[config.mk]
export PLATFORM = ihp-sg13g2
export DESIGN_NAME = mips_fetch_unit
export DESIGN_NICKNAME = d
export VERILOG_FILES = /design/src/rtl/mips_fetch_unit.sv
export SDC_FILE = /design/constraint.sdc
export NUM_CORES = 1
export LEC_CHECK = 0
export BUFFER_PORTS_ARGS = -buffer_cell sg13g2_buf_4
export CAP_MARGIN = 5
export CELL_PAD_IN_SITES_DETAIL_PLACEMENT = 1
export CELL_PAD_IN_SITES_GLOBAL_PLACEMENT = 2
export CORE_ASPECT_RATIO = 0.9
export CORE_MARGIN = 25
export CORE_UTILIZATION = 36
export CTS_CLUSTER_SIZE = 6
export DETAILED_ROUTE_END_ITERATION = 16
export GPL_ROUTABILITY_DRIVEN = 0
export PLACE_DENSITY = 0.94
export SLEW_MARGIN = 10
export SYNTH_ARGS = -nofsm -noshare
export SYNTH_HDL_FRONTEND = slang
export SYNTH_SLANG_ARGS = --single-unit
[constraint.sdc]
create_clock -name clk -period 4.2 [get_ports clk]
set_clock_uncertainty 0.1 [all_clocks]
set_input_delay 0.42 -clock clk [delete_from_list [all_inputs] [get_ports clk]]
set_output_delay 0.42 -clock clk [all_outputs]
set_load 0.02 [all_outputs]
[src/rtl/mips_fetch_unit.sv]
// MIPS fetch stage: owns the PC, registers RAM words into the IR, and implements the branch delay slot.
// Latency: 1 edge from address to IR; stall holds PC and IR; clk_enable=0 freezes everything except reset.
module mips_fetch_unit #(
  parameter logic [31:0] RESET_VECTOR = 32'hBFC00000,
  parameter logic [31:0] HALT_ADDR    = 32'h00000000
) (
  input  logic        clk,
  input  logic        reset,
  input  logic        clk_enable,
  input  logic        stall,
  output logic [31:0] instr_address,
  input  logic [31:0] instr_readdata,
  input  logic        redirect,
  input  logic [31:0] redirect_target,
  output logic [31:0] instr_out,
  output logic [31:0] pc_out,
  output logic        instr_valid,
  output logic        active,
  output logic        fault
);

  typedef enum logic [1:0] {
    S_RUN    = 2'd0,
    S_HALTED = 2'd1,
    S_FAULT  = 2'd2
  } state_t;

  state_t      state_q, state_d;
  logic [31:0] pc_q, pc_d;
  logic [31:0] ir_q, ir_d;
  logic [31:0] ir_pc_q, ir_pc_d;
  logic        valid_q, valid_d;
  logic        active_q, active_d;
  logic        fault_q, fault_d;

  logic        redirect_eff;
  logic        target_aligned;

  // A redirect belongs to the instruction in the IR, so it only counts once that IR is real and moving.
  assign redirect_eff   = redirect & valid_q & ~stall;
  assign target_aligned = (redirect_target[1:0] == 2'b00);

  always_comb begin
    state_d  = state_q;
    pc_d     = pc_q;
    ir_d     = ir_q;
    ir_pc_d  = ir_pc_q;
    valid_d  = valid_q;
    active_d = active_q;
    fault_d  = fault_q;

    case (state_q)
      S_RUN: begin
        if (!stall) begin
          if (pc_q == HALT_ADDR) begin
            valid_d  = 1'b0;
            active_d = 1'b0;
            state_d  = S_HALTED;
          end else begin
            // The word fetched alongside a redirect is the delay slot and is always issued.
            ir_d    = instr_readdata;
            ir_pc_d = pc_q;
            valid_d = 1'b1;
            if (redirect_eff) begin
              if (target_aligned) begin
                pc_d = redirect_target;
              end else begin
                state_d  = S_FAULT;
                fault_d  = 1'b1;
                active_d = 1'b0;
              end
            end else begin
              pc_d = pc_q + 32'd4;
            end
          end
        end
      end
      default: begin
        valid_d = 1'b0;
      end
    endcase
  end

  always_ff @(posedge clk) begin
    if (reset) begin
      state_q  <= S_RUN;
      pc_q     <= RESET_VECTOR;
      ir_q     <= 32'd0;
      ir_pc_q  <= 32'd0;
      valid_q  <= 1'b0;
      active_q <= 1'b1;
      fault_q  <= 1'b0;
    end else if (clk_enable) begin
      state_q  <= state_d;
      pc_q     <= pc_d;
      ir_q     <= ir_d;
      ir_pc_q  <= ir_pc_d;
      valid_q  <= valid_d;
      active_q <= active_d;
      fault_q  <= fault_d;
    end
  end

  assign instr_address = pc_q;
  assign instr_out     = ir_q;
  assign pc_out        = ir_pc_q;
  assign instr_valid   = valid_q;
  assign active        = active_q;
  assign fault         = fault_q;

endmodule

[ihp-sg13g2_excerpts/config.mk]
# Excerpt of ihp-sg13g2/config.mk
# The design's config.mk overrides what is set with ?=.
export DONT_USE_CELLS += \
sg13g2_lgcp_1 \
sg13g2_sighold \
sg13g2_slgcp_1 \
sg13g2_dfrbp_2
export MIN_ROUTING_LAYER    ?= Metal2
export MAX_ROUTING_LAYER    ?= Metal5
[ihp-sg13g2_excerpts/tech.lef]
# Excerpt of ihp-sg13g2/lef/sg13g2_tech.lef
LAYER Metal1
  TYPE ROUTING ;
  DIRECTION HORIZONTAL ;
  PITCH 0.42 ;
  WIDTH 0.16 ;
END Metal1
LAYER Metal2
  TYPE ROUTING ;
  DIRECTION VERTICAL ;
  PITCH 0.48 ;
  WIDTH 0.20 ;
END Metal2
LAYER Metal3
  TYPE ROUTING ;
  DIRECTION HORIZONTAL ;
  PITCH 0.42 ;
  WIDTH 0.20 ;
END Metal3
LAYER Metal4
  TYPE ROUTING ;
  DIRECTION VERTICAL ;
  PITCH 0.48 ;
  WIDTH 0.20 ;
END Metal4
LAYER Metal5
  TYPE ROUTING ;
  DIRECTION HORIZONTAL ;
  PITCH 0.42 ;
  WIDTH 0.20 ;
END Metal5
# Excerpt of ihp-sg13g2/lef/sg13g2_stdcell.lef
SITE CoreSite
  CLASS CORE ;
  SIZE 0.48 BY 3.78 ;
END CoreSite
[ihp-sg13g2_excerpts/setRC.tcl]
# Excerpt of ihp-sg13g2/setRC.tcl
# kohm/um and pF/um, for estimates until the routed wires are extracted.
set_layer_rc -layer Metal2 -resistance 2.53519E-03 -capacitance 1.69121E-04
set_layer_rc -layer Metal3 -resistance 1.54329E-03 -capacitance 1.82832E-04
set_layer_rc -layer Metal4 -resistance 6.31424E-04 -capacitance 1.66454E-04
set_layer_rc -layer Metal5 -resistance 6.84051E-04 -capacitance 8.57431E-05
set_wire_rc -signal -resistance 2.07259E-03 -capacitance 1.73072E-04
set_wire_rc -clock -resistance 2.48603E-03 -capacitance 1.44812E-04
[ihp-sg13g2_excerpts/cells.lib]
/* Excerpt of the cell library that the flow read, with its values unchanged. It holds, for a
   selection of cell families, the type with the most total area after synthesis. It also covers
   part of the worst setup path after synthesis. Some of that path's arcs have their delay table, in
   full. Everything else is left out. */
/* ihp-sg13g2/lib/sg13g2_stdcell_typ_1p20V_25C.lib */
library (sg13g2_stdcell_typ_1p20V_25C) {
  delay_model : table_lookup;
  capacitive_load_unit (1,pf);
  leakage_power_unit : "1pW";
  time_unit : "1ns";
  voltage_unit : "1V";
  nom_temperature : 25;
  nom_voltage : 1.2;
  operating_conditions (sg13g2_stdcell_typ_1p20V_25C) {
    process : 1;
    temperature : 25;
    voltage : 1.2;
  }
  lu_table_template (TIMING_DELAY_7x7ds1) {
    variable_1 : input_net_transition;
    variable_2 : total_output_net_capacitance;
  }
  cell (sg13g2_a21oi_1) {
    area : 9.072;
    cell_leakage_power : 114.477;
    pin (Y) {
      direction : "output";
      function : "!((A1*A2)+B1)";
    }
    pin (A1) {
      direction : "input";
      capacitance : 0.00301392;
    }
    pin (A2) {
      direction : "input";
      capacitance : 0.00304949;
    }
    pin (B1) {
      direction : "input";
      capacitance : 0.00287829;
    }
  }
  cell (sg13g2_and4_1) {
    area : 14.5152;
    pin (X) {
      direction : "output";
      function : "(A*B*C*D)";
      timing () {
        related_pin : "D";
        timing_sense : positive_unate;
        timing_type : combinational;
        cell_rise (TIMING_DELAY_7x7ds1) {
          index_1 ("0.0186, 0.0966, 0.174, 0.3294, 0.6408, 1.263, 2.5074");
          index_2 ("0.001, 0.0234, 0.039, 0.0648, 0.108, 0.18, 0.3");
          values ( \
            "0.139669, 0.222515, 0.268042, 0.340424, 0.460277, 0.659686, 0.992166", \
            "0.167619, 0.250848, 0.296248, 0.368772, 0.488779, 0.688332, 1.02136", \
            "0.188147, 0.272422, 0.317811, 0.390374, 0.51056, 0.710065, 1.04319", \
            "0.219707, 0.306693, 0.352879, 0.425586, 0.545731, 0.74549, 1.07782", \
            "0.266848, 0.358678, 0.406037, 0.478739, 0.599117, 0.799065, 1.13135", \
            "0.328531, 0.433812, 0.482444, 0.556144, 0.67682, 0.876498, 1.209", \
            "0.406744, 0.535035, 0.590055, 0.667628, 0.790693, 0.991839, 1.32368" \
          );
        }
      }
    }
    pin (A) {
      direction : "input";
      capacitance : 0.00236977;
    }
    pin (B) {
      direction : "input";
      capacitance : 0.00249579;
    }
    pin (C) {
      direction : "input";
      capacitance : 0.00249119;
    }
    pin (D) {
      direction : "input";
      capacitance : 0.00249915;
    }
  }
  cell (sg13g2_buf_1) {
    area : 7.2576;
    cell_leakage_power : 110.317;
    pin (X) {
      direction : "output";
      function : "A";
    }
    pin (A) {
      direction : "input";
      capacitance : 0.00226339;
    }
  }
  cell (sg13g2_buf_8) {
    area : 23.5872;
    pin (X) {
      direction : "output";
      function : "A";
      timing () {
        related_pin : "A";
        timing_sense : positive_unate;
        timing_type : combinational;
        cell_rise (TIMING_DELAY_7x7ds1) {
          index_1 ("0.0186, 0.0966, 0.174, 0.3294, 0.6408, 1.263, 2.5074");
          index_2 ("0.001, 0.1872, 0.312, 0.5184, 0.864, 1.44, 2.4");
          values ( \
            "0.0558704, 0.128711, 0.172578, 0.244419, 0.365035, 0.565099, 0.898737", \
            "0.0936785, 0.167695, 0.211413, 0.283443, 0.403843, 0.604508, 0.938082", \
            "0.118276, 0.194256, 0.23788, 0.309986, 0.430223, 0.630608, 0.964049", \
            "0.153844, 0.234287, 0.277558, 0.348997, 0.468887, 0.668695, 1.00243", \
            "0.202884, 0.292883, 0.335451, 0.406911, 0.526009, 0.725633, 1.05896", \
            "0.269509, 0.377137, 0.419155, 0.489546, 0.608051, 0.806617, 1.13888", \
            "0.359444, 0.487487, 0.536873, 0.606497, 0.725066, 0.923544, 1.25452" \
          );
        }
      }
    }
    pin (A) {
      direction : "input";
      capacitance : 0.00856578;
    }
  }
  cell (sg13g2_dfrbpq_1) {
    area : 48.9888;
    cell_leakage_power : 510.516;
    pin (Q) {
      direction : "output";
      function : "IQ";
    }
    pin (CLK) {
      direction : "input";
      capacitance : 0.00276968;
    }
    pin (D) {
      direction : "input";
      capacitance : 0.00141962;
    }
    pin (RESET_B) {
      direction : "input";
      capacitance : 0.00508666;
    }
    ff (IQ,IQN) {
      clear : "RESET_B'";
      clocked_on : "CLK";
      next_state : "D";
    }
  }
  cell (sg13g2_nand2_1) {
    area : 7.2576;
    cell_leakage_power : 81.2456;
    pin (Y) {
      direction : "output";
      function : "!(A*B)";
    }
    pin (A) {
      direction : "input";
      capacitance : 0.00288593;
    }
    pin (B) {
      direction : "input";
      capacitance : 0.00297812;
    }
  }
  cell (sg13g2_o21ai_1) {
    area : 9.072;
    cell_leakage_power : 126.64;
    pin (Y) {
      direction : "output";
      function : "!((A1+A2)*B1)";
    }
    pin (A1) {
      direction : "input";
      capacitance : 0.00337155;
    }
    pin (A2) {
      direction : "input";
      capacitance : 0.0033406;
    }
    pin (B1) {
      direction : "input";
      capacitance : 0.00320963;
    }
  }
}
Word level (Yosys, flattened, before mapping)
Index checks and enable logic that the tools add are counted.
{"block": "op_classes", "addsub": 1, "n_eq_ne": 3, "muxes": 11, "n_bitwise": 5, "n_reduce_logical": 9}
{"cell": "32-bit 2-to-1 mux", "n": 2}
{"cell": "32-bit by 3-bit adder with 32-bit output (second input constant)", "n": 1}
{"cell": "32-bit logical NOT", "n": 1}
{"cell": "5-bit AND reduction", "n": 2}
{"cell": "1-bit 2-to-1 mux", "n": 6}
{"cell": "2-bit 2-to-1 mux", "n": 3}
{"cell": "6-bit AND reduction", "n": 1}
{"cell": "2-bit logical NOT", "n": 2}
{"cell": "2-bit by 1-bit inequality test with 1-bit output (second input constant)", "n": 2}
{"cell": "4-bit AND reduction", "n": 1}
{"cell": "1-bit NOT", "n": 3}
{"cell": "1-bit AND", "n": 2}
{"cell": "2-bit inequality test (second input constant)", "n": 1}
{"cell": "2-bit AND reduction", "n": 1}
{"cell": "2-bit nonzero test", "n": 1}
{"block": "totals", "regBits": 101, "in_bits": 69, "out_inout_bits": 99, "wordCells": 36}

Logic depth before layout (Yosys ltp)
{"block": "logic_depth", "depth_word": 4, "depth_mapped": 9, "ltp_nobuf": 6}

Worst setup path before layout
OpenSTA, ideal clock, no wires.
{"block": "synth_timing", "kind": "reg-to-reg", "start": "register pc_q[11] (netlist: instr_address[11])", "end": "register pc_q[30] (netlist: instr_address[30])", "setup_time_ns": 0.126, "t_arrival_ns": 1.296, "required_ns": 3.974, "setup_slack_ns": 2.678, "stages_incl_launch_ff": 10, "path_buffers": 3, "synth_period_minus_slack_ns": 1.522, "cell_sequence": "dfrbpq_1 buf_8 and4_1 buf_8 and4_1 buf_8 nand4_1 o21ai_1 a21oi_1 nor3_2"}
{"block": "synth_between", "elab_chain_cells": 3, "elab_cells_between_ends": 5, "cone_classes": "add/sub: 1; mux: 1; bitwise: 1; reduce/logical: 2"}
{"element": "start: declaration", "line": "29", "source": "logic [31:0] pc_q, pc_d;"}
{"element": "start signal: assignment", "line": "95", "source": "pc_q <= pc_d;"}
{"element": "parallel branches: the longest is 3 deep, another holds 32-bit by 3-bit adder with 32-bit output"}
Several ways; the timed one is not identified.
A chain may end at the register's enable or synchronous reset.

Worst setup path in the final report
{"block": "layout_timing", "start": "register pc_q[13] (netlist: instr_address[13])", "end": "register ir_q[20] (netlist: instr_out[20])"}
{"block": "layout_between", "elab_chain_cells": 3}
{"element": "32-bit logical NOT", "line": "55", "source": "if (pc_q == HALT_ADDR) begin"}
{"element": "1-bit NOT (no source line)"}
{"element": "4-bit AND reduction (no source line)"}
{"element": "end signal: assignment", "line": "96", "source": "ir_q <= ir_d;"}
{"element": "end: declaration", "line": "30", "source": "logic [31:0] ir_q, ir_d;"}
No other way between the ends.

Cells and area after synthesis, for the excerpt's cell types
{"cell": "dfrbpq_1", "n": 101, "total_area_um2": 4947.9}
{"cell": "nand2_1", "n": 152, "total_area_um2": 1103.2}
{"cell": "a21oi_1", "n": 96, "total_area_um2": 870.9}
{"cell": "o21ai_1", "n": 45, "total_area_um2": 408.2}
{"cell": "buf_1", "n": 31, "total_area_um2": 225.0}
{"cell": "buf_8", "n": 7, "total_area_um2": 165.1}
{"cell": "and4_1", "n": 8, "total_area_um2": 116.1}
{"cell": "types not in the excerpt (22)", "n": 170, "total_area_um2": 1683.2}
{"cell": "all cells", "n": 610, "total_area_um2": 9519.6}

Worst setup path after synthesis, arc by arc
OpenSTA, ideal clock, no wires.
{"block": "synth_path_start", "kind": "reg-to-reg", "launch_clock_arrival_ns": 0.0000}
{"cell": "dfrbpq_1", "arc": "CLK -> Q", "edge_in_out": "rise -> rise", "input_slew_ns": 0.0000, "output_load_pF": 0.0287, "arc_delay_ns": 0.2272}
{"cell": "buf_8", "arc": "A -> X", "edge_in_out": "rise -> rise", "input_slew_ns": 0.1244, "output_load_pF": 0.0203, "arc_delay_ns": 0.1102}
{"cell": "and4_1", "arc": "C -> X", "edge_in_out": "rise -> rise", "input_slew_ns": 0.0286, "output_load_pF": 0.0087, "arc_delay_ns": 0.1680}
{"cell": "buf_8", "arc": "A -> X", "edge_in_out": "rise -> rise", "input_slew_ns": 0.0613, "output_load_pF": 0.0143, "arc_delay_ns": 0.0818}
{"cell": "and4_1", "arc": "D -> X", "edge_in_out": "rise -> rise", "input_slew_ns": 0.0228, "output_load_pF": 0.0087, "arc_delay_ns": 0.1697}
{"cell": "buf_8", "arc": "A -> X", "edge_in_out": "rise -> rise", "input_slew_ns": 0.0608, "output_load_pF": 0.0148, "arc_delay_ns": 0.0818}
{"cell": "nand4_1", "arc": "B -> Y", "edge_in_out": "rise -> fall", "input_slew_ns": 0.0230, "output_load_pF": 0.0122, "arc_delay_ns": 0.1615}
{"cell": "o21ai_1", "arc": "A2 -> Y", "edge_in_out": "fall -> rise", "input_slew_ns": 0.1689, "output_load_pF": 0.0031, "arc_delay_ns": 0.1238}
{"cell": "a21oi_1", "arc": "A2 -> Y", "edge_in_out": "rise -> fall", "input_slew_ns": 0.0907, "output_load_pF": 0.0058, "arc_delay_ns": 0.0921}
{"cell": "nor3_2", "arc": "B -> Y", "edge_in_out": "fall -> rise", "input_slew_ns": 0.0612, "output_load_pF": 0.0014, "arc_delay_ns": 0.0800}
{"block": "synth_path_end", "t_arrival_ns": 1.2960, "required_ns": 3.9743, "setup_slack_ns": 2.6782}

==> metrics <==
CP endpoint kind flip-flop; n_taps 0; worst-path maximum fanout 8; max-fanout violation count 1; Area Overhead vs Synth 39.26%; I/O Pins 168; fillers 1780; Hold-fix buffers, CTS 0; Crit path max-delay family simple AND/OR/NAND/NOR gates; Die Wd between 200 and 250 um; share of post-route cells with drive strength above 1 20.71%; gr usage total 7.764%; clock tree buffer depth 2; slowest stage cell, crit path dfrbpq_1; synth warn 1; RSZ-0062 raised after global routing no; Util after Layout between 50% and 60%; largest net degree at the start of global routing 17; FMAX 484.3 MHz; switching power 0.0003987 W; r2r endpoint instr_out[20]; Remaining DRCs 0; routed vias/inst 5.580; port bufs 167; synthesized flop and latch total 101; worst-path cell chain nor4_1, and4_1, and2_1, nand2b_1, buf_1, buf_1, buf_1, nand2_1, a21oi_1; Hold Path End instr_out[9]; DR iter-0 viols 231; Final period util between 40% and 50%; worst path required time 4260 ps; ANT cells 0; clock latency on the worst-skew pair 300 ps; average size of a mapped cell 15.61 um^2; H-tree depth 4; Sw Share between 10% and 20%; max incr delay on CP 260 ps; row count 40; WP data arrival 2130 ps; die area 0.04523 mm^2; Final Hold Vio Count 0; Worst R2R Path Depth 9; total length of routed wires 26.36 mm; worst hold stages 3; ANT nets after route 0; drt pass-1 iters 4; relative slew slack 86.37%; # resized after CTS 0; Simple-Gate Fraction of Synth Area about a quarter; post-synthesis cell count 610; root buffer selected by CTS buf_8; Flop pwr share between 50% and 60%; PwrDens 179.3 mW/mm^2; vias in the first global route about 5500; Pint 0.001978 W; pre-CTS WS a little over 2000 ps; WS Path Type reg -> reg; largest family of logic cells by synthesized area simple AND/OR/NAND/NOR gates; Slew Viols, Final 0; CP Launch Type flip-flop; clock sink total 101; MaxCap Viol Count 0; Gate power share 7.1%; DR vias approximately 5000; GR Overflow Total 0; final setup vio count 0; VDD IR-drop max ~3600 uV; Num CTS Buffers 17; reg-to-reg startpoint instr_address[13]; run status finished, violations left; CP most frequent cell buf_1; Final WS setup 2135 ps; Yosys cell types 29; Worst Tran Pin Value 341.9 ps; Die Y 204.3 um; Compound-Gate Fraction of Synth Area 16.29%; Cell Area, Synth 0.009520 mm^2; Clock power frac between 30 and 40%; register area share after synthesis 51.98%; min-delay src instr_readdata[9]; Avg WL per Cell 29.19 um; first-pass GRT wire length about 40 mm; Worst R2R Setup Slack 2140 ps; Final #Nets 963; Finished Cell Area 0.01326 mm^2; HPWL Detailed 21.35 mm; mux cell area share after synthesis 0.1906%; Core Area 0.02584 mm^2; setup TNS 0 ps; CTS tree built; Setup Buffers After CTS 0; Bufs and invs on worst path 3; LEAKAGE between 700 and 800 nW; worst min-delay path class in -> reg; Initial Util 36.85%; failing checks fanout limit; final worst path period need 2065 ps; placed inst area around 0.012 mm^2; XOR/XNOR Fraction of Synth Area 0%; clock slew at reported path FFs 30 ps; initial antenna violation count 0
-- cells by family (layout without fill, tap and decap cells) --
family	after synthesis	in the layout
AOI/OAI and AO/OA	164	164
DFF	101	101
muxes	1	1
buffers and inverters	68	261
and+or+nand+nor	275	275
other	1	101
-- sequential cells by signal, indices dropped and copies added, names as in the netlist --
name           cells
instr_address     32
instr_out         32
pc_out            32
state_q            2
active             1
fault              1
instr_valid        1
-- synth_stat cells --
| library cell | number | area (um^2) |
|---|---|---|
| nand2_1 | 152 | 1103 |
| a221oi_1 | 4 | 58.06 |
| mux2_1 | 1 | 18.14 |
| tiehi | 1 | 7.258 |
| dfrbpq_1 | 101 | 4948 |
| buf_1 | 31 | 225.0 |
| nand2b_1 | 15 | 136.1 |
| nand3_1 | 10 | 90.72 |
| or3_1 | 1 | 12.70 |
| buf_8 | 7 | 165.1 |
| buf_4 | 10 | 145.2 |
| nor3_1 | 10 | 90.72 |
| nand3b_1 | 1 | 12.70 |
| nor4_1 | 14 | 152.4 |
| inv_1 | 9 | 48.99 |
| a21oi_1 | 96 | 870.9 |
| and3_1 | 7 | 88.91 |
| and2_1 | 24 | 217.7 |
| nor2_2 | 1 | 10.89 |
| o21ai_1 | 45 | 408.2 |
| nor2_1 | 19 | 137.9 |
| buf_2 | 11 | 99.79 |
| and4_1 | 8 | 116.1 |
| a21o_1 | 4 | 50.80 |
| nand4_1 | 5 | 54.43 |
| nor2b_1 | 4 | 36.29 |
| or2_1 | 2 | 18.14 |
| a22oi_1 | 15 | 162.7 |
| nor3_2 | 2 | 32.66 |
-- layer usage --
layer,wire (um),GRT usage [%],vias up,part of all wire [%]
Metal1,-,-,2631,-
Metal2,13740,18.63,2339,52
Metal5,0,0,-,0
Metal4,335,0.03870,0,1.3
Metal3,12280,12.93,69,47
-- per-stage QoR --
| step | power [W] | std cells | hold slack, ps |
|---|---|---|---|
| 2_1_floorplan | 0.001427 | 710 | 172.3 |
| 3_3_place_gp | 0.001513 | 875 | 188.0 |
| 3_5_place_dp | 0.001518 | 875 | 194.9 |
| 4_1_cts | 0.002395 | 903 | 168.5 |
| 5_1_grt | 0.002450 | 903 | 166.6 |
| 6_report | 0.002378 | 903 | 193.3 |
-- final cells by class --
type                    count  area [um^2]  area share (%)
flip-flops and latches    101         4948           37.32
multi-input cells         440         3881           29.27
inverters                   9        48.99          0.3695
tie cells                 101        733.0           5.529
clock inverters            11        59.88          0.4516
repair buffers            224         2838           21.40
clock buffers              17        749.3           5.652
-- how the worst max path moves through the flow --
stage	start	cells after the start	slack [ps]	to
floorplan	instr_address[11]	9	2680	instr_address[30]
finish	instr_address[13]	9	2140	instr_out[20]
CTS	instr_address[13]	9	2100	instr_out[20]
global route	instr_address[13]	9	1880	instr_address[17]
global placement	redirect_target[1]	9	2160	instr_address[17]
detailed placement	redirect_target[1]	10	2050	instr_address[16]
-- layout by cell type, fill, tap and decap left out --
cell type    n
and3_1       7
nand2_1    152
or2_1        2
or3_1        1
nor4_1      14
buf_1       57
a21oi_1     96
inv_1       20
nor2_1      19
buf_16      16
nor3_1      10
mux2_1       1
nand2b_1    15
dfrbpq_1   101
nor3_2       2
a21o_1       4
tiehi      101
buf_4      167
a22oi_1     15
nand4_1      5
and2_1      24
and4_1       8
nor2b_1      4
nor2_2       1
a221oi_1     4
nand3b_1     1
buf_8        1
nand3_1     10
o21ai_1     45
-- power by group through the flow --
stage / clock network [W] / registers (W) / logic, W
after detailed placement: 0 / 0.00135 / 0.000168
after global placement: 0 / 0.00135 / 0.000163
after floorplan: 0 / 0.00136 / 0.0000673
after CTS: 0.000888 / 0.00134 / 0.000169
after global routing: 0.000923 / 0.00134 / 0.000186
final: 0.000870 / 0.00134 / 0.000169
-- worst min-delay path, cell delays in order --
cell,delay [ps]
buf_4,60
nand2_1,30
a21oi_1,50
No activity file was read; power rests on OpenSTA's default activity.
